The PDK used here is ASAP7 with modified .lib files: the timing, capacitance and power values were changed, while the .lef, .gds and wire RC files are unchanged. All results below are for the modified .lib, and differ from what the original PDK gives.

`config.mk`:
```
export PLATFORM = asap7
export DESIGN_NAME = sc_resultreader
export DESIGN_NICKNAME = d
export VERILOG_FILES = /design/src/rtl/sc_resultreader.sv
export SDC_FILE = /design/constraint.sdc
export NUM_CORES = 1
export LEC_CHECK = 0
export BUFFER_PORTS_ARGS = -buffer_cell BUFx3_ASAP7_75t_R
export CAP_MARGIN = 15
export CORE_UTILIZATION = 25
export CORNER = TC
export CTS_CLUSTER_DIAMETER = 20
export DETAILED_ROUTE_END_ITERATION = 8
export HOLD_SLACK_MARGIN = 6.0
export PLACE_DENSITY_LB_ADDON = 0.15
export SLEW_MARGIN = 40
export SYNTH_ARGS = -nofsm -noshare
export SYNTH_HDL_FRONTEND = slang
export SYNTH_SLANG_ARGS = --single-unit
export TC_NLDM_LIB_FILES = /design/modified/asap7sc7p5t_AO_RVT_TT_nldm_211120.lib /design/modified/asap7sc7p5t_INVBUF_RVT_TT_nldm_220122.lib /design/modified/asap7sc7p5t_OA_RVT_TT_nldm_211120.lib /design/modified/asap7sc7p5t_SIMPLE_RVT_TT_nldm_211120.lib /design/modified/asap7sc7p5t_SEQ_RVT_TT_nldm_220123.lib
export TNS_END_PERCENT = 30
```
`constraint.sdc`:
```
# times in ps, capacitances in fF
create_clock -name SC_RESULTREADER_CLOCK_50 -period 300 [get_ports SC_RESULTREADER_CLOCK_50]
set_clock_uncertainty 5 [all_clocks]
set_input_delay 15 -clock SC_RESULTREADER_CLOCK_50 [delete_from_list [all_inputs] [get_ports SC_RESULTREADER_CLOCK_50]]
set_output_delay 15 -clock SC_RESULTREADER_CLOCK_50 [all_outputs]
set_load 5 [all_outputs]
```
`src/rtl/sc_resultreader.sv`:
```
// Result-bus reader: captures {flags, data} on a strobe into a small FWFT FIFO,
// serves the head over valid/ready, and tracks dropped captures and sticky flags.
module sc_resultreader #(
  parameter int DATAWIDTH_BUS       = 32,
  parameter int FIFO_ADDR_WIDTH     = 2,
  parameter int DATAWIDTH_DROPCOUNT = 8
) (
  input  logic                           SC_RESULTREADER_CLOCK_50,
  input  logic                           SC_RESULTREADER_RESET_InLow,
  input  logic [DATAWIDTH_BUS-1:0]       SC_RESULTREADER_data_InBUS,
  input  logic                           SC_RESULTREADER_overflow_InLow,
  input  logic                           SC_RESULTREADER_carry_InLow,
  input  logic                           SC_RESULTREADER_negative_InLow,
  input  logic                           SC_RESULTREADER_zero_InLow,
  input  logic                           SC_RESULTREADER_capture_InLow,
  input  logic                           SC_RESULTREADER_ready_In,
  input  logic                           SC_RESULTREADER_dropclear_InLow,
  output logic [DATAWIDTH_BUS-1:0]       SC_RESULTREADER_data_OutBUS,
  output logic [3:0]                     SC_RESULTREADER_flags_OutBUS,
  output logic                           SC_RESULTREADER_valid_Out,
  output logic                           SC_RESULTREADER_full_Out,
  output logic [FIFO_ADDR_WIDTH:0]       SC_RESULTREADER_count_OutBUS,
  output logic [DATAWIDTH_DROPCOUNT-1:0] SC_RESULTREADER_dropcount_OutBUS,
  output logic [3:0]                     SC_RESULTREADER_sticky_OutBUS
);

  localparam int AW    = FIFO_ADDR_WIDTH;
  localparam int DC    = DATAWIDTH_DROPCOUNT;
  localparam int EW    = DATAWIDTH_BUS + 4;
  localparam int DEPTH = 1 << AW;
  localparam logic [AW:0] DEPTH_CNT = (AW+1)'(DEPTH);

  typedef enum logic [1:0] {
    ST_EMPTY   = 2'd0,
    ST_PARTIAL = 2'd1,
    ST_FULL    = 2'd2
  } state_t;

  logic          clk;
  logic          rst_n;
  logic [EW-1:0] mem_q [DEPTH];

  state_t        state_q, state_d;
  logic [AW-1:0] wr_ptr_q, wr_ptr_d;
  logic [AW-1:0] rd_ptr_q, rd_ptr_d;
  logic [AW:0]   count_q, count_d, count_after_pop;
  logic [EW-1:0] head_q, head_d;
  logic [DC-1:0] drop_q, drop_d;
  logic [3:0]    sticky_q, sticky_d;

  logic [3:0]    push_flags;
  logic [EW-1:0] push_entry;
  logic          push, pop, drop, accept, clear;

  assign clk        = SC_RESULTREADER_CLOCK_50;
  assign rst_n      = SC_RESULTREADER_RESET_InLow;
  assign push_flags = {SC_RESULTREADER_overflow_InLow, SC_RESULTREADER_carry_InLow,
                       SC_RESULTREADER_negative_InLow, SC_RESULTREADER_zero_InLow};
  assign push_entry = {push_flags, SC_RESULTREADER_data_InBUS};

  assign push   = ~SC_RESULTREADER_capture_InLow;
  assign pop    = (state_q != ST_EMPTY) & SC_RESULTREADER_ready_In;
  assign drop   = push & (state_q == ST_FULL) & ~pop;
  assign accept = push & ~drop;
  assign clear  = ~SC_RESULTREADER_dropclear_InLow;

  always_comb begin
    rd_ptr_d        = rd_ptr_q + AW'(pop);
    wr_ptr_d        = wr_ptr_q + AW'(accept);
    count_after_pop = count_q - (AW+1)'(pop);
    count_d         = count_after_pop + (AW+1)'(accept);

    // Head register is refilled from the next read slot, or straight from the
    // input when the buffer would otherwise run dry; it holds when empty.
    head_d = head_q;
    if (count_d != '0) begin
      if (count_after_pop == '0) begin
        head_d = push_entry;
      end else begin
        head_d = mem_q[rd_ptr_d];
      end
    end

    if (count_d == '0) begin
      state_d = ST_EMPTY;
    end else if (count_d == DEPTH_CNT) begin
      state_d = ST_FULL;
    end else begin
      state_d = ST_PARTIAL;
    end

    drop_d = drop_q;
    if (clear) begin
      drop_d = '0;
    end else if (drop && (drop_q != '1)) begin
      drop_d = drop_q + DC'(1);
    end

    sticky_d = sticky_q;
    if (clear) begin
      sticky_d = '0;
    end else if (accept) begin
      sticky_d = sticky_q | ~push_flags;
    end
  end

  // Storage carries no reset: stale words are unreachable once pointers clear.
  always_ff @(posedge clk) begin
    if (accept) begin
      mem_q[wr_ptr_q] <= push_entry;
    end
  end

  always_ff @(posedge clk) begin
    if (!rst_n) begin
      state_q  <= ST_EMPTY;
      wr_ptr_q <= '0;
      rd_ptr_q <= '0;
      count_q  <= '0;
      head_q   <= '0;
      drop_q   <= '0;
      sticky_q <= '0;
    end else begin
      state_q  <= state_d;
      wr_ptr_q <= wr_ptr_d;
      rd_ptr_q <= rd_ptr_d;
      count_q  <= count_d;
      head_q   <= head_d;
      drop_q   <= drop_d;
      sticky_q <= sticky_d;
    end
  end

  assign SC_RESULTREADER_data_OutBUS      = head_q[DATAWIDTH_BUS-1:0];
  assign SC_RESULTREADER_flags_OutBUS     = head_q[EW-1:DATAWIDTH_BUS];
  assign SC_RESULTREADER_valid_Out        = (state_q != ST_EMPTY);
  assign SC_RESULTREADER_full_Out         = (state_q == ST_FULL);
  assign SC_RESULTREADER_count_OutBUS     = count_q;
  assign SC_RESULTREADER_dropcount_OutBUS = drop_q;
  assign SC_RESULTREADER_sticky_OutBUS    = sticky_q;

endmodule
```
`asap7_excerpts/config.mk`:
```
# Excerpt of asap7/config.mk
# A value set with ?= is a default, which the design's own settings replace.
export DONT_USE_CELLS          = *x1p*_ASAP7* *xp*_ASAP7*
export DONT_USE_CELLS          += SDF* ICG*
export MIN_ROUTING_LAYER       ?= M2
export MIN_CLK_ROUTING_LAYER   ?= M4
export MAX_ROUTING_LAYER       ?= M7
```
`asap7_excerpts/tech.lef`:
```
# Excerpt of asap7/lef/asap7_tech_1x_201209.lef
LAYER M1
  TYPE ROUTING ;
  DIRECTION VERTICAL ;
  PITCH 0.036 ;
  WIDTH 0.018 ;
END M1
LAYER M2
  TYPE ROUTING ;
  DIRECTION HORIZONTAL ;
  WIDTH 0.018 ;
  PITCH 0.045 0.036 ;
END M2
LAYER M3
  TYPE ROUTING ;
  DIRECTION VERTICAL ;
  PITCH 0.036 ;
  WIDTH 0.018 ;
END M3
LAYER M4
  TYPE ROUTING ;
  DIRECTION HORIZONTAL ;
  PITCH 0.048 ;
  WIDTH 0.024 ;
END M4
LAYER M5
  TYPE ROUTING ;
  DIRECTION VERTICAL ;
  PITCH 0.048 ;
  WIDTH 0.024 ;
END M5
LAYER M6
  TYPE ROUTING ;
  DIRECTION HORIZONTAL ;
  PITCH 0.064 ;
  WIDTH 0.032 ;
END M6
LAYER M7
  TYPE ROUTING ;
  DIRECTION VERTICAL ;
  PITCH 0.064 ;
  WIDTH 0.032 ;
  TYPE ROUTING ;
  DIRECTION VERTICAL ;
END M7
# Excerpt of asap7/lef/asap7sc7p5t_28_R_1x_220121a.lef
SITE asap7sc7p5t
  CLASS CORE ;
  SIZE 0.054 BY 0.270 ;
END asap7sc7p5t
```
`asap7_excerpts/setRC.tcl`:
```
# Excerpt of asap7/setRC.tcl
# kohm/um and fF/um, for estimates until the routed wires are extracted.
set_layer_rc -layer M2 -resistance 4.62311E-02 -capacitance 1.84542E-01
set_layer_rc -layer M3 -resistance 3.63251E-02 -capacitance 1.53955E-01
set_layer_rc -layer M4 -resistance 2.03083E-02 -capacitance 1.89434E-01
set_layer_rc -layer M5 -resistance 1.93005E-02 -capacitance 1.71593E-01
set_layer_rc -layer M6 -resistance 1.18619E-02 -capacitance 1.76146E-01
set_layer_rc -layer M7 -resistance 1.25311E-02 -capacitance 1.47030E-01
set_wire_rc -signal -resistance 3.23151E-02 -capacitance 1.73323E-01
set_wire_rc -clock -resistance 5.13971E-02 -capacitance 1.44549E-01
```
`asap7_excerpts/modified/cells.lib`:
```
/* modified .lib: these are not the original PDK's values */
/* Excerpt of the modified library that the flow read. It holds, for a selection of cell families,
   the type with the most instances after synthesis of run 1. It also covers part of the worst setup
   path after synthesis of run 1. Some of that path's arcs have their delay table, with only the
   index points near the path's slews and loads. Where several tables fit an arc's edges, the
   slowest sets its delay; tables that set no delay on this path are left out. The other tables are
   samples, cut to their first index points. All files have the units and conditions of the first.
   Other cells, attributes and tables are omitted. */
/* /design/modified/asap7sc7p5t_AO_RVT_TT_nldm_211120.lib (modified) */
library (asap7sc7p5t_AO_RVT_TT_nldm_211120) {
  delay_model : table_lookup;
  capacitive_load_unit (1,ff);
  leakage_power_unit : "1pW";
  time_unit : "1ps";
  voltage_unit : "1V";
  nom_voltage : 0.7;
  lu_table_template (delay_template_7x7_x1) {
    variable_1 : input_net_transition;
    variable_2 : total_output_net_capacitance;
  }
  cell (AO221x1_ASAP7_75t_R) {
    area : 0.1458;
    leakage_power () {
      value : 118.391;
    }
    pin (Y) {
      direction : output;
      function : "(A1 * A2) + (B1 * B2) + (C)";
      max_capacitance : 46.08;
    }
    pin (A1) {
      direction : input;
      capacitance : 0.467191;
      rise_capacitance : 0.460272;
      fall_capacitance : 0.467191;
    }
    pin (A2) {
      direction : input;
      capacitance : 0.43323;
      rise_capacitance : 0.431038;
      fall_capacitance : 0.43323;
    }
    pin (B1) {
      direction : input;
      capacitance : 0.512658;
      rise_capacitance : 0.512469;
      fall_capacitance : 0.512658;
    }
    pin (B2) {
      direction : input;
      capacitance : 0.480104;
      rise_capacitance : 0.480104;
      fall_capacitance : 0.474611;
    }
    pin (C) {
      direction : input;
      capacitance : 0.476841;
      rise_capacitance : 0.470499;
      fall_capacitance : 0.476841;
    }
  }
  cell (AO32x1_ASAP7_75t_R) {
    area : 0.11664;
    pin (Y) {
      direction : output;
      function : "(A1 * A2 * A3) + (B1 * B2)";
      max_capacitance : 46.08;
      timing () {
        related_pin : "A1";
        timing_sense : positive_unate;
        timing_type : combinational;
        when : "(A2 * A3 * B1 * !B2)";
        cell_rise (delay_template_7x7_x1) {
          index_1 ("10, 20");
          index_2 ("0.72, 1.44, 2.88");
          values ( \
            "26.7298, 30.9795, 38.3152", \
            "30.2312, 34.4696, 41.8049" \
          );
        }
      }
    }
    pin (A1) {
      direction : input;
      capacitance : 0.497375;
      rise_capacitance : 0.493526;
      fall_capacitance : 0.497375;
    }
    pin (A2) {
      direction : input;
      capacitance : 0.412703;
      rise_capacitance : 0.412703;
      fall_capacitance : 0.40905;
    }
    pin (A3) {
      direction : input;
      capacitance : 0.460674;
      rise_capacitance : 0.460674;
      fall_capacitance : 0.45644;
    }
    pin (B1) {
      direction : input;
      capacitance : 0.43862;
      rise_capacitance : 0.43862;
      fall_capacitance : 0.438607;
    }
    pin (B2) {
      direction : input;
      capacitance : 0.397122;
      rise_capacitance : 0.397122;
      fall_capacitance : 0.391519;
    }
  }
}
/* /design/modified/asap7sc7p5t_INVBUF_RVT_TT_nldm_220122.lib (modified) */
library (asap7sc7p5t_INVBUF_RVT_TT_nldm_211120) {
  lu_table_template (delay_template_7x7_x1) {
    variable_1 : input_net_transition;
    variable_2 : total_output_net_capacitance;
  }
  cell (BUFx2_ASAP7_75t_R) {
    area : 0.0729;
    leakage_power () {
      value : 91.4054;
    }
    pin (Y) {
      direction : output;
      function : "A";
      max_capacitance : 92.16;
    }
    pin (A) {
      direction : input;
      capacitance : 0.577021;
      rise_capacitance : 0.577021;
      fall_capacitance : 0.576968;
    }
  }
  cell (BUFx3_ASAP7_75t_R) {
    area : 0.08748;
    pin (Y) {
      direction : output;
      function : "A";
      max_capacitance : 92.16;
      timing () {
        related_pin : "A";
        timing_sense : positive_unate;
        timing_type : combinational;
        cell_rise (delay_template_7x7_x1) {
          index_1 ("20, 40, 80");
          index_2 ("1.44, 2.88, 5.76");
          values ( \
            "17.5434, 19.5827, 23.1865", \
            "22.0393, 24.1393, 27.8034", \
            "28.1076, 30.322, 34.02" \
          );
        }
      }
    }
    pin (A) {
      direction : input;
      capacitance : 0.679957;
      rise_capacitance : 0.679957;
      fall_capacitance : 0.679931;
    }
  }
  cell (INVx1_ASAP7_75t_R) {
    area : 0.04374;
    leakage_power () {
      value : 52.182;
    }
    pin (Y) {
      direction : output;
      function : "!A";
      max_capacitance : 46.08;
    }
    pin (A) {
      direction : input;
      capacitance : 0.669522;
      rise_capacitance : 0.669522;
      fall_capacitance : 0.669219;
    }
  }
  cell (INVx2_ASAP7_75t_R) {
    area : 0.05832;
    pin (Y) {
      direction : output;
      function : "!A";
      max_capacitance : 92.16;
      timing () {
        related_pin : "A";
        timing_sense : negative_unate;
        timing_type : combinational;
        cell_rise (delay_template_7x7_x1) {
          index_1 ("10, 20");
          index_2 ("1.44, 2.88");
          values ( \
            "5.96113, 8.05493", \
            "7.9709, 10.6698" \
          );
        }
      }
    }
    pin (A) {
      direction : input;
      capacitance : 1.28823;
      rise_capacitance : 1.28823;
      fall_capacitance : 1.28694;
    }
  }
}
/* /design/modified/asap7sc7p5t_OA_RVT_TT_nldm_211120.lib (modified) */
library (asap7sc7p5t_OA_RVT_TT_nldm_211120) {
  lu_table_template (delay_template_7x7_x1) {
    variable_1 : input_net_transition;
    variable_2 : total_output_net_capacitance;
  }
  power_lut_template (power_template_7x7_x1) {
    variable_1 : input_transition_time;
    variable_2 : total_output_net_capacitance;
  }
  cell (OA21x2_ASAP7_75t_R) {
    area : 0.10206;
    leakage_power () {
      value : 135.145;
    }
    pin (Y) {
      direction : output;
      function : "(A1 * B) + (A2 * B)";
      max_capacitance : 92.16;
      timing () {
        related_pin : "A1";
        timing_sense : positive_unate;
        timing_type : combinational;
        cell_rise (delay_template_7x7_x1) {
          index_1 ("5, 10");
          index_2 ("1.44, 2.88, 5.76");
          values ( \
            "21.4556, 25.207, 31.718", \
            "23.0026, 26.7514, 33.2544" \
          );
        }
      }
      internal_power () {
        related_pin : "B";
        when : "(!A1 * A2)";
        rise_power (power_template_7x7_x1) {
          index_1 ("5, 10");
          index_2 ("1.44, 2.88");
          values ( \
            "0.173348, 0.181725", \
            "0.169653, 0.177777" \
          );
        }
      }
    }
    pin (A1) {
      direction : input;
      capacitance : 0.471481;
      rise_capacitance : 0.465073;
      fall_capacitance : 0.471481;
    }
    pin (A2) {
      direction : input;
      capacitance : 0.497157;
      rise_capacitance : 0.496335;
      fall_capacitance : 0.497157;
    }
    pin (B) {
      direction : input;
      capacitance : 0.486756;
      rise_capacitance : 0.486756;
      fall_capacitance : 0.480344;
    }
  }
}
/* /design/modified/asap7sc7p5t_SIMPLE_RVT_TT_nldm_211120.lib (modified) */
library (asap7sc7p5t_SIMPLE_RVT_TT_nldm_211120) {
  lu_table_template (delay_template_7x7_x1) {
    variable_1 : input_net_transition;
    variable_2 : total_output_net_capacitance;
  }
  power_lut_template (power_template_7x7_x1) {
    variable_1 : input_transition_time;
    variable_2 : total_output_net_capacitance;
  }
  cell (AND2x4_ASAP7_75t_R) {
    area : 0.1458;
    pin (Y) {
      direction : output;
      function : "(A * B)";
      max_capacitance : 184.32;
      timing () {
        related_pin : "B";
        timing_sense : positive_unate;
        timing_type : combinational;
        cell_fall (delay_template_7x7_x1) {
          index_1 ("20, 40");
          index_2 ("2.88, 5.76, 11.52");
          values ( \
            "18.8682, 21.3153, 25.4078", \
            "23.9286, 26.4263, 30.6856" \
          );
        }
      }
    }
    pin (A) {
      direction : input;
      capacitance : 1.10465;
      rise_capacitance : 1.10465;
      fall_capacitance : 1.08015;
    }
    pin (B) {
      direction : input;
      capacitance : 1.06533;
      rise_capacitance : 1.06429;
      fall_capacitance : 1.06533;
    }
  }
  cell (AND4x1_ASAP7_75t_R) {
    area : 0.10206;
    leakage_power () {
      value : 69.0958;
    }
    pin (Y) {
      direction : output;
      function : "(A * B * C * D)";
      max_capacitance : 46.08;
    }
    pin (A) {
      direction : input;
      capacitance : 0.64219;
      rise_capacitance : 0.64094;
      fall_capacitance : 0.64219;
    }
    pin (B) {
      direction : input;
      capacitance : 0.596723;
      rise_capacitance : 0.596723;
      fall_capacitance : 0.584463;
    }
    pin (C) {
      direction : input;
      capacitance : 0.593248;
      rise_capacitance : 0.593248;
      fall_capacitance : 0.578977;
    }
    pin (D) {
      direction : input;
      capacitance : 0.613201;
      rise_capacitance : 0.613201;
      fall_capacitance : 0.599186;
    }
  }
  cell (NAND2x1_ASAP7_75t_R) {
    area : 0.08748;
    leakage_power () {
      value : 52.9166;
    }
    pin (Y) {
      direction : output;
      function : "(!A) + (!B)";
      max_capacitance : 46.08;
      timing () {
        related_pin : "B";
        timing_sense : negative_unate;
        timing_type : combinational;
        cell_rise (delay_template_7x7_x1) {
          index_1 ("40, 80, 160");
          index_2 ("0.72, 1.44, 2.88");
          values ( \
            "13.1542, 16.6591, 22.1158", \
            "17.873, 22.7154, 30.1076", \
            "24.7872, 31.2956, 41.4566" \
          );
        }
      }
      internal_power () {
        related_pin : "B";
        rise_power (power_template_7x7_x1) {
          index_1 ("5, 10");
          index_2 ("0.72, 1.44");
          values ( \
            "0.193895, 0.201608", \
            "0.186267, 0.19231" \
          );
        }
      }
    }
    pin (A) {
      direction : input;
      capacitance : 0.950576;
      rise_capacitance : 0.950576;
      fall_capacitance : 0.915812;
    }
    pin (B) {
      direction : input;
      capacitance : 0.950718;
      rise_capacitance : 0.949289;
      fall_capacitance : 0.950718;
    }
  }
  cell (NOR2x1_ASAP7_75t_R) {
    area : 0.08748;
    leakage_power () {
      value : 56.6233;
    }
    pin (Y) {
      direction : output;
      function : "(!A * !B)";
      max_capacitance : 46.08;
      timing () {
        related_pin : "A";
        timing_sense : negative_unate;
        timing_type : combinational;
        cell_rise (delay_template_7x7_x1) {
          index_1 ("5, 10, 20");
          index_2 ("0.72, 1.44");
          values ( \
            "7.97669, 10.388", \
            "9.26898, 11.6994", \
            "11.3208, 14.0251" \
          );
        }
      }
    }
    pin (A) {
      direction : input;
      capacitance : 0.901224;
      rise_capacitance : 0.867369;
      fall_capacitance : 0.901224;
    }
    pin (B) {
      direction : input;
      capacitance : 0.915462;
      rise_capacitance : 0.915462;
      fall_capacitance : 0.913239;
    }
  }
  cell (OR3x1_ASAP7_75t_R) {
    area : 0.08748;
    leakage_power () {
      value : 71.1263;
    }
    pin (Y) {
      direction : output;
      function : "(A) + (B) + (C)";
      max_capacitance : 46.08;
      timing () {
        related_pin : "A";
        timing_sense : positive_unate;
        timing_type : combinational;
        cell_rise (delay_template_7x7_x1) {
          index_1 ("5, 10");
          index_2 ("0.72, 1.44, 2.88");
          values ( \
            "14.9013, 18.3288, 24.8424", \
            "16.778, 20.1991, 26.723" \
          );
        }
      }
    }
    pin (A) {
      direction : input;
      capacitance : 0.526443;
      rise_capacitance : 0.526443;
      fall_capacitance : 0.524577;
    }
    pin (B) {
      direction : input;
      capacitance : 0.492225;
      rise_capacitance : 0.482151;
      fall_capacitance : 0.492225;
    }
    pin (C) {
      direction : input;
      capacitance : 0.49248;
      rise_capacitance : 0.481466;
      fall_capacitance : 0.49248;
    }
  }
  cell (XNOR2x2_ASAP7_75t_R) {
    area : 0.16038;
    leakage_power () {
      value : 279.114;
    }
    pin (Y) {
      direction : output;
      function : "(A * B) + (!A * !B)";
      max_capacitance : 92.16;
      timing () {
        related_pin : "A";
        timing_sense : positive_unate;
        timing_type : combinational;
        when : "B";
        cell_rise (delay_template_7x7_x1) {
          index_1 ("5, 10");
          index_2 ("1.44, 2.88, 5.76");
          values ( \
            "16.0878, 18.8028, 23.4654", \
            "16.936, 19.6507, 24.3142" \
          );
        }
      }
    }
    pin (A) {
      direction : input;
      capacitance : 1.13801;
      rise_capacitance : 1.13302;
      fall_capacitance : 1.13801;
    }
    pin (B) {
      direction : input;
      capacitance : 1.10021;
      rise_capacitance : 1.10021;
      fall_capacitance : 0.977851;
    }
  }
}
/* /design/modified/asap7sc7p5t_SEQ_RVT_TT_nldm_220123.lib (modified) */
library (asap7sc7p5t_SEQ_RVT_TT_nldm_220123) {
  lu_table_template (delay_template_7x7) {
    variable_1 : input_net_transition;
    variable_2 : total_output_net_capacitance;
  }
  power_lut_template (passive_power_template_7x1) {
    variable_1 : input_transition_time;
  }
  cell (DFFHQNx1_ASAP7_75t_R) {
    area : 0.2916;
    leakage_power () {
      value : 149.329;
    }
    pin (QN) {
      direction : output;
      function : "IQN";
      max_capacitance : 46.08;
      timing () {
        related_pin : "CLK";
        timing_sense : non_unate;
        timing_type : rising_edge;
        cell_fall (delay_template_7x7) {
          index_1 ("5, 10");
          index_2 ("2.88, 5.76");
          values ( \
            "45.3876, 54.9558", \
            "46.726, 56.2945" \
          );
        }
      }
    }
    pin (CLK) {
      direction : input;
      capacitance : 0.602915;
      rise_capacitance : 0.602573;
      fall_capacitance : 0.602915;
      internal_power () {
        when : "(!D * !QN)";
        fall_power (passive_power_template_7x1) {
          index_1 ("5, 10");
          values ( \
            "0.510715, 0.50766" \
          );
        }
      }
    }
    pin (D) {
      direction : input;
      capacitance : 0.709704;
      rise_capacitance : 0.709704;
      fall_capacitance : 0.705747;
    }
    ff (IQN,IQNN) {
      clocked_on : "CLK";
      next_state : "!D";
    }
  }
}
```
(results with the modified .lib)
; The excerpt's cells in the synthesized netlist of run 1
[synth_cell_usage]
columns = cell_type, count, total_area_um2
row1 = DFFHQNx1, 201, 58.612
row2 = OA21x2, 152, 15.513
row3 = NAND2x1, 151, 13.209
row4 = BUFx2, 106, 7.727
row5 = AND4x1, 78, 7.961
row6 = AO221x1, 70, 10.206
row7 = INVx1, 63, 2.756
row8 = AO32x1, 36, 4.199
row9 = BUFx3, 13, 1.137
row10 = OR3x1, 9, 0.787
row11 = NOR2x1, 8, 0.700
row12 = XNOR2x2, 6, 0.962
row13 = AND2x4, 1, 0.146
row14 = INVx2, 1, 0.058
row15 = other types (21), 273, 37.544
row16 = all cells, 1168, 161.517

; Cell delays on the worst setup path before layout of run 1
; No wires, ideal clock.
[synth_path_start]
kind = reg-to-reg
launch_clk_at_ps = 0.0
[synth_arcs]
columns = cell_type, pins, edge_in_out, input_transition_ps, fanout, output_load_fF, cell_delay_ps, out_arrival_ps
row1 = DFFHQNx1, CLK->QN, rise->fall, 0.0, 5, 3.77, 47.0, 47.0
row2 = AND2x4, B->Y, fall->fall, 31.3, 8, 5.23, 23.7, 70.8
row3 = INVx2, A->Y, fall->rise, 11.2, 2, 1.86, 6.8, 77.6
row4 = BUFx6f, A->Y, rise->rise, 8.0, 10, 7.83, 16.9, 94.5
row5 = AOI211x1, A1->Y, rise->fall, 13.6, 4, 2.94, 33.2, 127.7
row6 = NAND2x1, B->Y, fall->rise, 53.9, 2, 1.69, 19.8, 147.5
row7 = AND3x1, B->Y, rise->rise, 21.8, 9, 4.97, 36.4, 183.8
row8 = BUFx3, A->Y, rise->rise, 38.7, 10, 4.94, 26.5, 210.3
row9 = AO32x1, A1->Y, rise->rise, 16.6, 1, 0.71, 29.0, 239.3
[synth_path_end]
arrival_time_ps = 239.3
required_ps = 278.7
path_slack_ps = 39.4

(results with the modified .lib)
==> flow_summary_export.csv, run 1 <==
group,metric,value,unit
route,vias_per_cell,7.77,
placement,port_buffers,93,
layout,final_util,0.297,
critical_path,critPathMaxFanout,25,
timing,finalMaxSlewViolations,0,
worst_hold_path,min-delay-start,"SC_RESULTREADER_data_InBUS[14]",
global_routing,grt-ovfl-total,0,
global_routing,grt_pass1_vias,11100,
timing,slew_headroom,0.650,
synthesis,synth_top_area_share,0.363,
synthesis,ys_seq_area_frac,0.363,
critical_path,worstPathRequired,353,ps
route,remaining_drc_errors,0,
route,vias,12300,
clocking,h-tree-depth,1,
run_status,run_status,"finished clean",
placement,placed_cell_area,172,um^2
synthesis,synth_async_sr_flop_share,0,
clocking,clockBufferDepth,3,
layout,design_area,189,um^2
synthesis,synth_top_area_cell,"DFFHQNx1",
synthesis,syn_area,162,um^2
critical_path,crit_path_end_kind,"register",
synthesis,synth_cell_type_count,35,
critical_path,worstPathArrival,345,ps
critical_path,cp_cell_sequence,"AND2x4, OR5x1, AND4x1, BUFx6f, AOI22x1, AO32x1",
synthesis,synthTopCellsByArea,"DFFHQNx1 (36%), OA21x2 (9.6%), OA31x2 (9.5%)",
layout,antennaDiodeCount,0,
clocking,clock_sinks,201,
layout,area_delta_synth_final,17.0,%
critical_path,rr_worst_depth,6,
critical_path,r2r-start,"state_q[1]",
critical_path,regToRegEndpoint,"head_q[3]",
critical_path,worstSetupStartpointType,"register",
die,die_h,27.4,um
layout,fillers,2969,
power_and_ir_drop,static-leakage-power,114,nW
route,ant_nets,0,
die,dieWidth,27.4,um
timing,rsz0062_at_grt,"no",
worst_hold_path,min_path_cells,5,
critical_path,path_class,"register to register",
layout,drive_above_1_share,0.471,
critical_path,cp-endpoint,"head_q[3]",
timing,period_needed,292,ps
layout,nNetsFinal,1390,
run,cap_violations,0,
power_and_ir_drop,cellPowerDensity,22100,mW/mm^2
route,finalWirelength,4.56,mm
timing,fin_setup_tns,0,ps
placement,gp_congestion,0.528,
synthesis,ys_warn_count,1,
clocking,cts_buffers,15,
critical_path,crit_start,"state_q[1]",
clocking,clock_latency,71,ps
power_and_ir_drop,ir_worst_vdd,8.11,mV
critical_path,r2r_setup_slack,8,ps
layout,multi_input_area,89.5,um^2
synthesis,ys_ff_latch,201,
clocking,cts_tree,"built",
timing,timing.final.crit_share,0.975,
die,ios,94,
timing,worstMarginPinSlew,112,ps
synthesis,synthFlopType,"DFFHQNx1",
placement,dp.final_hpwl,2.55,mm
die,rows,93,
synthesis,synth_cells,1168,
synthesis,synth_nets,1209,
layout,seq_area,58.6,um^2
die,start_util,0.253,
timing,report.final.hold_viol_count,0,
worst_hold_path,min_path_type,"input pin to register",
synthesis,synth_area_per_cell,0.138,um^2
clocking,cts_resized,0,
die,die_area,752,um^2
critical_path,cpMaxStageDelayCell,"OR5x1",
clocking,clk_pin_slew_worst_paths,18,ps
global_routing,track_usage,0.0713,
timing,setup_viol,0,
route,post_drt_wl_per_cell,2.87,um
route,dr.pass1.iters,4,
clocking,cts-root-buf,"BUFx8",
global_routing,grt_max_degree,73,
critical_path,cpPeakStageDelay,65,ps
route,drtIter0Drc,335,
global_routing,grt_pass1_wl,6.76,mm
timing,fmaxAchievable,3420,MHz
die,core,637,um^2
-- worst min-delay path by stage --
stage,endpoint,slack (ps)
final,mem_q[3][14],8
after global routing,mem_q[1][12],7
after CTS,mem_q[0][24],7
after detailed placement,SC_RESULTREADER_dropcount_OutBUS[3],32
after global placement,SC_RESULTREADER_dropcount_OutBUS[4],32
after floorplan,SC_RESULTREADER_dropcount_OutBUS[1],13
-- critical path, delay by kind of cell (launching register included) --
kind	cells	cell delay, ps
and+or+nand+nor	3	113
buffers and inverters	1	26
DFF	1	49
AOI/OAI and AO/OA	2	65
-- registers in the layout, indices dropped and copies added (netlist names) --
| name | cells |
|---|---|
| SC_RESULTREADER_count_OutBUS | 3 |
| SC_RESULTREADER_dropcount_OutBUS | 8 |
| SC_RESULTREADER_sticky_OutBUS | 4 |
| head_q | 36 |
| mem_q | 144 |
| rd_ptr_q | 2 |
| state_q | 2 |
| wr_ptr_q | 2 |
-- where the power goes --
| group | switching, mW | leakage (nW) | internal (mW) | total (mW) |
|---|---|---|---|---|
| Combinational | 0.958 | 78.6 | 1.08 | 2.04 |
| Clock | 0.365 | 5.60 | 0.445 | 0.810 |
| Sequential | 0.182 | 29.7 | 1.15 | 1.34 |
-- final cells by class --
| cell class | instances | area share |
|---|---|---|
| clock buffers | 18 | 0.0248 |
| clock inverters | 6 | 0.00409 |
| inverters | 64 | 0.0150 |
| multi-input cells | 774 | 0.473 |
| flip-flops and latches | 201 | 0.310 |
| well taps | 233 | 0.0360 |
| repair buffers | 293 | 0.136 |
-- metal layers --
layer,global-route usage,part of all wire,routed length (um)
M7,0,0,0
M6,0,0,0
M5,0.0104,0.017,77
M4,0.0120,0.058,265
M3,0.143,0.47,2150
M2,0.180,0.45,2070
-- cells in the final DEF, fill, tap and decap left out, types with 9 or more instances in the layout --
cell type  instances
DFFHQNx1         200
BUFx2            158
OA21x2           152
NAND2x1          151
BUFx3            114
AND4x1            78
AND2x2            77
OA31x2            70
AO221x1           70
INVx1             61
AO21x1            41
AO32x1            36
AOI22x1           35
BUFx6f            16
BUFx16f           12
OR3x1              9
-- logic make-up after synthesis --
family / Yosys count / share of synthesized area
AO/OA/AOI/OAI: 424 / 0.352
XOR/XNOR: 6 / 0.00596
buffers and inverters: 193 / 0.0833
flip-flops: 201 / 0.363
AND/OR/NAND/NOR: 344 / 0.196
-- repair_timing --
| item | in CTS | in global routing |
|---|---|---|
| hold buffers | 158 | 0 |
| hold endpoints to repair | 201 | 0 |
| setup buffers | 0 | 3 |
| setup endpoints to repair | 0 | 21 |
-- metrics by stage --
step | setup slack, ps | cells | total power [mW] | hold WS (ps)
finish | 7.52 | 1589 | 4.18 | 8.25
global route | 1.86 | 1589 | 4.33 | 7.29
CTS | 7.14 | 1586 | 4.20 | 7.08
detailed placement | 2.12 | 1404 | 3.30 | 32.1
global placement | 15.7 | 1404 | 3.30 | 32.5
floorplan | 39.4 | 1168 | 2.97 | 12.8
-- synth_stat cells (all sizes together), types with 6 or more instances --
cell type and n:
AND2 78, AND4 78, AO21 42, AO221 70, AO32 36, AOI22 35, BUF 129, DFFHQN 201
INV 64, NAND2 152, NOR2 8, OA21 152, OA31 70, OR3 9, XNOR2 6
(Power assumes the default switching activity.)
==> run 2, diff against run 1 <==
- CORE_UTILIZATION: 25 -> 35
- GPL_TIMING_DRIVEN: not set -> 0
(results with the modified .lib)
==> run 2 against run 1 <==
Net effect:
- clock-buffer cell count grew 2
- sequential share of layout area shrank 0.44 points
- global-route usage grew 3.4 points
- total power grew 2.5%
- combinational power grew 5%
- utilization grew 12 points
- via count grew 5.2%
- critical path type unchanged
- highest routed layer unchanged
==> flow_summary_export.csv, run 2 (synthesized netlist as in run 1, its figures left out) <==
group,metric,value,unit
run_status,run_status,"finished clean",
route,ant_nets,0,
route,post_drt_wl_per_cell,3.14,um
clocking,clk_pin_slew_worst_paths,17,ps
layout,mostFrequentLayoutCells,"BUFx2 (248), DFFHQNx1 (201), OA21x2 (152), NAND2x1 (151), BUFx3 (117)",
timing,period_needed,298,ps
timing,rsz0062_at_grt,"yes",
global_routing,grt_pass1_wl,7.18,mm
power_and_ir_drop,total_power,4.29,mW
timing,finalMaxSlewViolations,0,
run,cap_violations,0,
power_and_ir_drop,ir_worst_vdd,11.8,mV
placement,dp.final_hpwl,3.32,mm
placement,gp_congestion,0.569,
die,die_area,551,um^2
power_and_ir_drop,cellPowerDensity,22400,mW/mm^2
clocking,cts-root-buf,"BUFx8",
layout,layout_commonest_cell,"BUFx2",
route,drtIter0Drc,207,
timing,fmaxAchievable,3350,MHz
timing,setup_viol,0,
die,start_util,0.353,
timing,worstMarginPinSlew,65.9,ps
placement,placed_cell_area,174,um^2
clocking,clockBufferDepth,3,
die,dieWidth,23.5,um
worst_hold_path,min_delay_worst_endpoint,"mem_q[2][27]",
critical_path,crit_path_end_kind,"register",
global_routing,grt_max_degree,21,
layout,antennaDiodeCount,0,
critical_path,worstPathRequired,359,ps
clocking,cts_buffers,14,
layout,nNetsFinal,1474,
route,dr.pass1.iters,4,
worst_hold_path,min_path_type,"input pin to register",
layout,area_delta_synth_final,18.6,%
timing,report.final.hold_viol_count,0,
critical_path,rr_worst_depth,9,
layout,largest-register,"mem_q",
global_routing,track_usage,0.105,
critical_path,regToRegEndpoint,"mem_q[3][28]",
critical_path,r2r-start,"state_q[1]",
layout,drive_above_1_share,0.502,
die,die_h,23.5,um
route,finalWirelength,5.01,mm
critical_path,r2r_setup_slack,2,ps
clocking,clock_sinks,201,
critical_path,crit_start,"state_q[1]",
layout,design_area,192,um^2
placement,pre_cts_slack,-16.7,ps
critical_path,worstPathArrival,357,ps
die,ios,94,
layout,fillers,2359,
layout,largest_reg_flops,144,
critical_path,worstSetupStartpointType,"register",
critical_path,path_class,"register to register",
global_routing,grt-ovfl-total,0,
route,remaining_drc_errors,0,
global_routing,m2_usage,0.259,
die,core,457,um^2
route,vias_per_cell,8.12,
clocking,cts_tree,"built",
timing,slew_headroom,0.794,
worst_hold_path,min-delay-start,"SC_RESULTREADER_data_InBUS[27]",
power_and_ir_drop,static-leakage-power,117,nW
global_routing,grt_pass1_vias,11600,
worst_hold_path,min_path_cells,5,
global_routing,grt_use_m3,0.218,
global_routing,grtUsagem4,0.0209,
global_routing,grt_busiest_layer,"M2",
placement,port_buffers,92,
critical_path,critPathMaxFanout,10,
timing,setup_slack,1.71,ps
clocking,clock_latency,74,ps
clocking,h-tree-depth,1,
route,vias,13000,
die,rows,79,
timing,timing.final.crit_share,0.994,
-- run 2: cell count changes in the layout (fill, tap and decap cells not counted), moves of 2 or more --
cell	delta
BUFx12f	+5
BUFx6f	-9
BUFx3	+3
INVx4	-3
INVx1	+2
BUFx4	+2
BUFx2	+90
BUFx24	-4
-- run 2: timing repair --
| item | 4_1_cts | 5_1_grt |
|---|---|---|
| cloned | 0 | 1 |
| pin swaps | 1 | 10 |
| resized for setup | 3 | 12 |
| setup buffers | 1 | 7 |
| endpoints found under the setup margin | 34 | 44 |
| endpoints found under the hold margin | 201 | 0 |
| hold buffers | 148 | 0 |
-- run 2: through the flow --
stage | instances | hold slack, ps | setup TNS [ps] | util
3_3_place_gp | 1418 | 31.5 | -427 | 0.381
3_5_place_dp | 1418 | 31.4 | -474 | 0.381
5_1_grt | 1599 | 8.00 | -9.43 | 0.419
2_1_floorplan | 1168 | 12.8 | 0 | -
6_report | 1599 | 9.94 | 0 | 0.419
4_1_cts | 1591 | 7.20 | 0 | 0.416
-- run 2: area by class of cell --
cell class / count / area [um^2] / share of cell area
Multi-Input combinational cell: 774 / 89.6 / 0.468
Sequential cell: 201 / 58.6 / 0.306
Timing Repair Buffer: 249 / 19.8 / 0.103
Buffer: 129 / 11.0 / 0.0575
Clock buffer: 20 / 4.88 / 0.0255
Tap cell: 158 / 4.61 / 0.0240
Inverter: 64 / 2.81 / 0.0147
Clock inverter: 4 / 0.248 / 0.00129
-- run 2: how the worst max path moves through the flow --
stage              endpoint  slack [ps]  depth (start not counted)
2_1_floorplan    head_q[25]          39                          8
3_3_place_gp     head_q[25]         -15                          8
3_5_place_dp     head_q[25]         -17                          8
4_1_cts          head_q[15]           2                          9
5_1_grt        mem_q[3][20]          -3                          9
6_report       mem_q[3][28]           2                          9
-- run 2: worst max-delay path, stage by stage (launching register included) --
cell and delay [ps]:
DFFHQNx1 50, INVx1 12, AO31x2 23, BUFx2 28, OR3x1 36, BUFx2 32, BUFx2 44, NAND2x1 14
OA21x2 23, BUFx2 15
-- run 2: metal layers --
| layer | routed length (um) | share of wire | up-vias |
|---|---|---|---|
| M7 | 0 | 0 | - |
| M6 | 0 | 0 | 0 |
| M5 | 73 | 0.015 | 0 |
| M4 | 396 | 0.079 | 73 |
| M3 | 2450 | 0.49 | 687 |
| M2 | 2090 | 0.42 | 7426 |
| M1 | - | - | 4795 |
-- run 2: where the power goes --
| group | internal, mW | total (mW) | switching [mW] |
|---|---|---|---|
| logic | 1.15 | 2.15 | 1.00 |
| clock network | 0.449 | 0.793 | 0.344 |
| registers | 1.15 | 1.34 | 0.185 |
| total | 2.75 | 4.29 | 1.53 |
==> run 3, diff against run 2 <==
- CORE_MARGIN: not set -> 1.5
- clock period: 300 -> 310 ps (I/O delays scaled with it)
(results with the modified .lib)
==> run 3 against run 2 <==
Net effect:
- maximum frequency shrank 1.2%
- die area up 8.7%
- clock power shrank 4.9%
- utilization down 0.21 points
- worst setup slack better by 6.4 ps
- clock-buffer cell count down 5
- register-to-register slack gained 6 ps
- total power is 3.9% lower
==> flow_summary_export.csv, run 3 (synthesized netlist as in run 1, its figures left out) <==
group,metric,value,unit
die,rows,79,
global_routing,grt-ovfl-total,0,
die,core,457,um^2
critical_path,critPathMaxFanout,10,
die,die_area,599,um^2
route,wl_m4,414,um
die,ios,94,
route,ant_nets,0,
route,wl_m3,2.44,mm
timing,period_needed,302,ps
clocking,clk_pin_slew_worst_paths,18,ps
critical_path,crit_path_end_kind,"register",
global_routing,grt_pass1_vias,11500,
clocking,clock_sinks,201,
route,vias,13000,
die,dieWidth,24.5,um
layout,mostFrequentLayoutCells,"BUFx2 (259), DFFHQNx1 (201), OA21x2 (152), NAND2x1 (151), BUFx3 (108)",
timing,fmaxAchievable,3310,MHz
critical_path,rr_worst_depth,8,
run,cap_violations,0,
timing,worstMarginPinSlew,65.8,ps
global_routing,grt_max_degree,23,
global_routing,track_usage,0.0992,
worst_hold_path,min_path_cells,4,
layout,layout_commonest_cell,"BUFx2",
route,routed.top_layer,"M5",
clocking,cts_buffers,14,
layout,antennaDiodeCount,0,
critical_path,worstSetupStartpointType,"register",
timing,timing.final.crit_share,0.974,
layout,drive_above_1_share,0.500,
timing,report.final.hold_viol_count,0,
route,wl_m2,2.15,mm
placement,gp_congestion,0.570,
worst_hold_path,min_path_type,"input pin to register",
global_routing,grt_pass1_wl,7.27,mm
run_status,run_status,"finished clean",
layout,largest_reg_flops,144,
clocking,h-tree-depth,1,
die,die_h,24.5,um
die,start_util,0.353,
route,dr.pass1.iters,4,
placement,dp.final_hpwl,3.36,mm
clocking,cts_tree,"built",
power_and_ir_drop,static-leakage-power,115,nW
clocking,clock_latency,74,ps
layout,area_delta_synth_final,18.0,%
route,vias_per_cell,8.14,
layout,nNetsFinal,1473,
timing,fin_setup_tns,0,ps
clocking,cts-root-buf,"BUFx8",
critical_path,path_class,"register to register",
timing,slew_headroom,0.795,
critical_path,r2r_setup_slack,8,ps
placement,port_buffers,92,
timing,setup_viol,0,
clocking,clockBufferDepth,3,
critical_path,worstPathArrival,356,ps
timing,hold_slack,7.90,ps
route,drtIter0Drc,265,
power_and_ir_drop,ir_worst_vdd,9.24,mV
layout,largest-register,"mem_q",
route,finalWirelength,5.08,mm
critical_path,worstPathRequired,364,ps
route,post_drt_wl_per_cell,3.18,um
power_and_ir_drop,cellPowerDensity,21600,mW/mm^2
route,remaining_drc_errors,0,
timing,finalMaxSlewViolations,0,
run 3: cell count changes in the layout (fill, tap and decap cells not counted), moves of 2 or more:
cell     change
BUFx3        -9
BUFx12f      -2
BUFx4        -5
BUFx2       +11
INVx5        +2
run 3: path summary, 6_finish.rpt:
check                                            from                                  end
hold reg to reg   SC_RESULTREADER_dropcount_OutBUS[7]  SC_RESULTREADER_dropcount_OutBUS[7]
hold / removal         SC_RESULTREADER_negative_InLow                           head_q[33]
setup / recovery                           state_q[0]                            head_q[6]
setup reg to reg                           state_q[0]                            head_q[6]
run 3: worst max-delay path, stage by stage (launching register included):
cell and delay (ps):
DFFHQNx1 53, AND2x4 26, INVx2 8, BUFx6f 19
AO21x1 35, AOI21x1 23, AND3x2 44, BUFx3 30
AO32x1 32
run 3: cell type report:
| class | instances | area, um^2 |
|---|---|---|
| Clock buffer | 15 | 4.37 |
| Tap cell | 158 | 4.61 |
| Timing Repair Buffer | 248 | 19.5 |
| Sequential cell | 201 | 58.6 |
| Multi-Input combinational cell | 774 | 89.5 |
| Inverter | 64 | 2.81 |
| Clock inverter | 8 | 0.612 |
| Buffer | 129 | 10.6 |
| Fill cell | 2299 | 267 |
run 3: power by group:
part / internal [mW] / leakage [nW] / total (mW) / switching [mW]
clock network: 0.406 / 5.27 / 0.754 / 0.348
logic: 1.10 / 80.5 / 2.07 / 0.969
registers: 1.12 / 29.6 / 1.29 / 0.179
total: 2.62 / 115 / 4.12 / 1.50
run 3: metrics by stage:
| step | util | cells | cell area (um^2) | setup slack (ps) | total power, mW |
|---|---|---|---|---|---|
| 2_1_floorplan | - | 1168 | 162 | 49.4 | 2.87 |
| 3_3_place_gp | 0.381 | 1418 | 174 | -8.29 | 3.28 |
| 3_5_place_dp | 0.381 | 1418 | 174 | -8.76 | 3.29 |
| 4_1_cts | 0.417 | 1596 | 191 | 5.60 | 4.13 |
| 5_1_grt | 0.417 | 1597 | 191 | -0.0704 | 4.24 |
| 6_report | 0.417 | 1597 | 191 | 8.10 | 4.12 |
run 3: repair_timing:
action,CTS,global route
setup buffers,2,1
pin swaps,1,1
setup endpoints to repair,31,8
gates resized for setup,1,1
endpoints found under the hold margin,201,0
hold buffers,153,0
run 3: metal layers:
metal  track usage  vias to the layer above
M7               0                        -
M4          0.0220                       87
M1               -                     4792
M5          0.0111                        0
M3           0.205                      701
M6               0                        0
M2           0.241                     7417
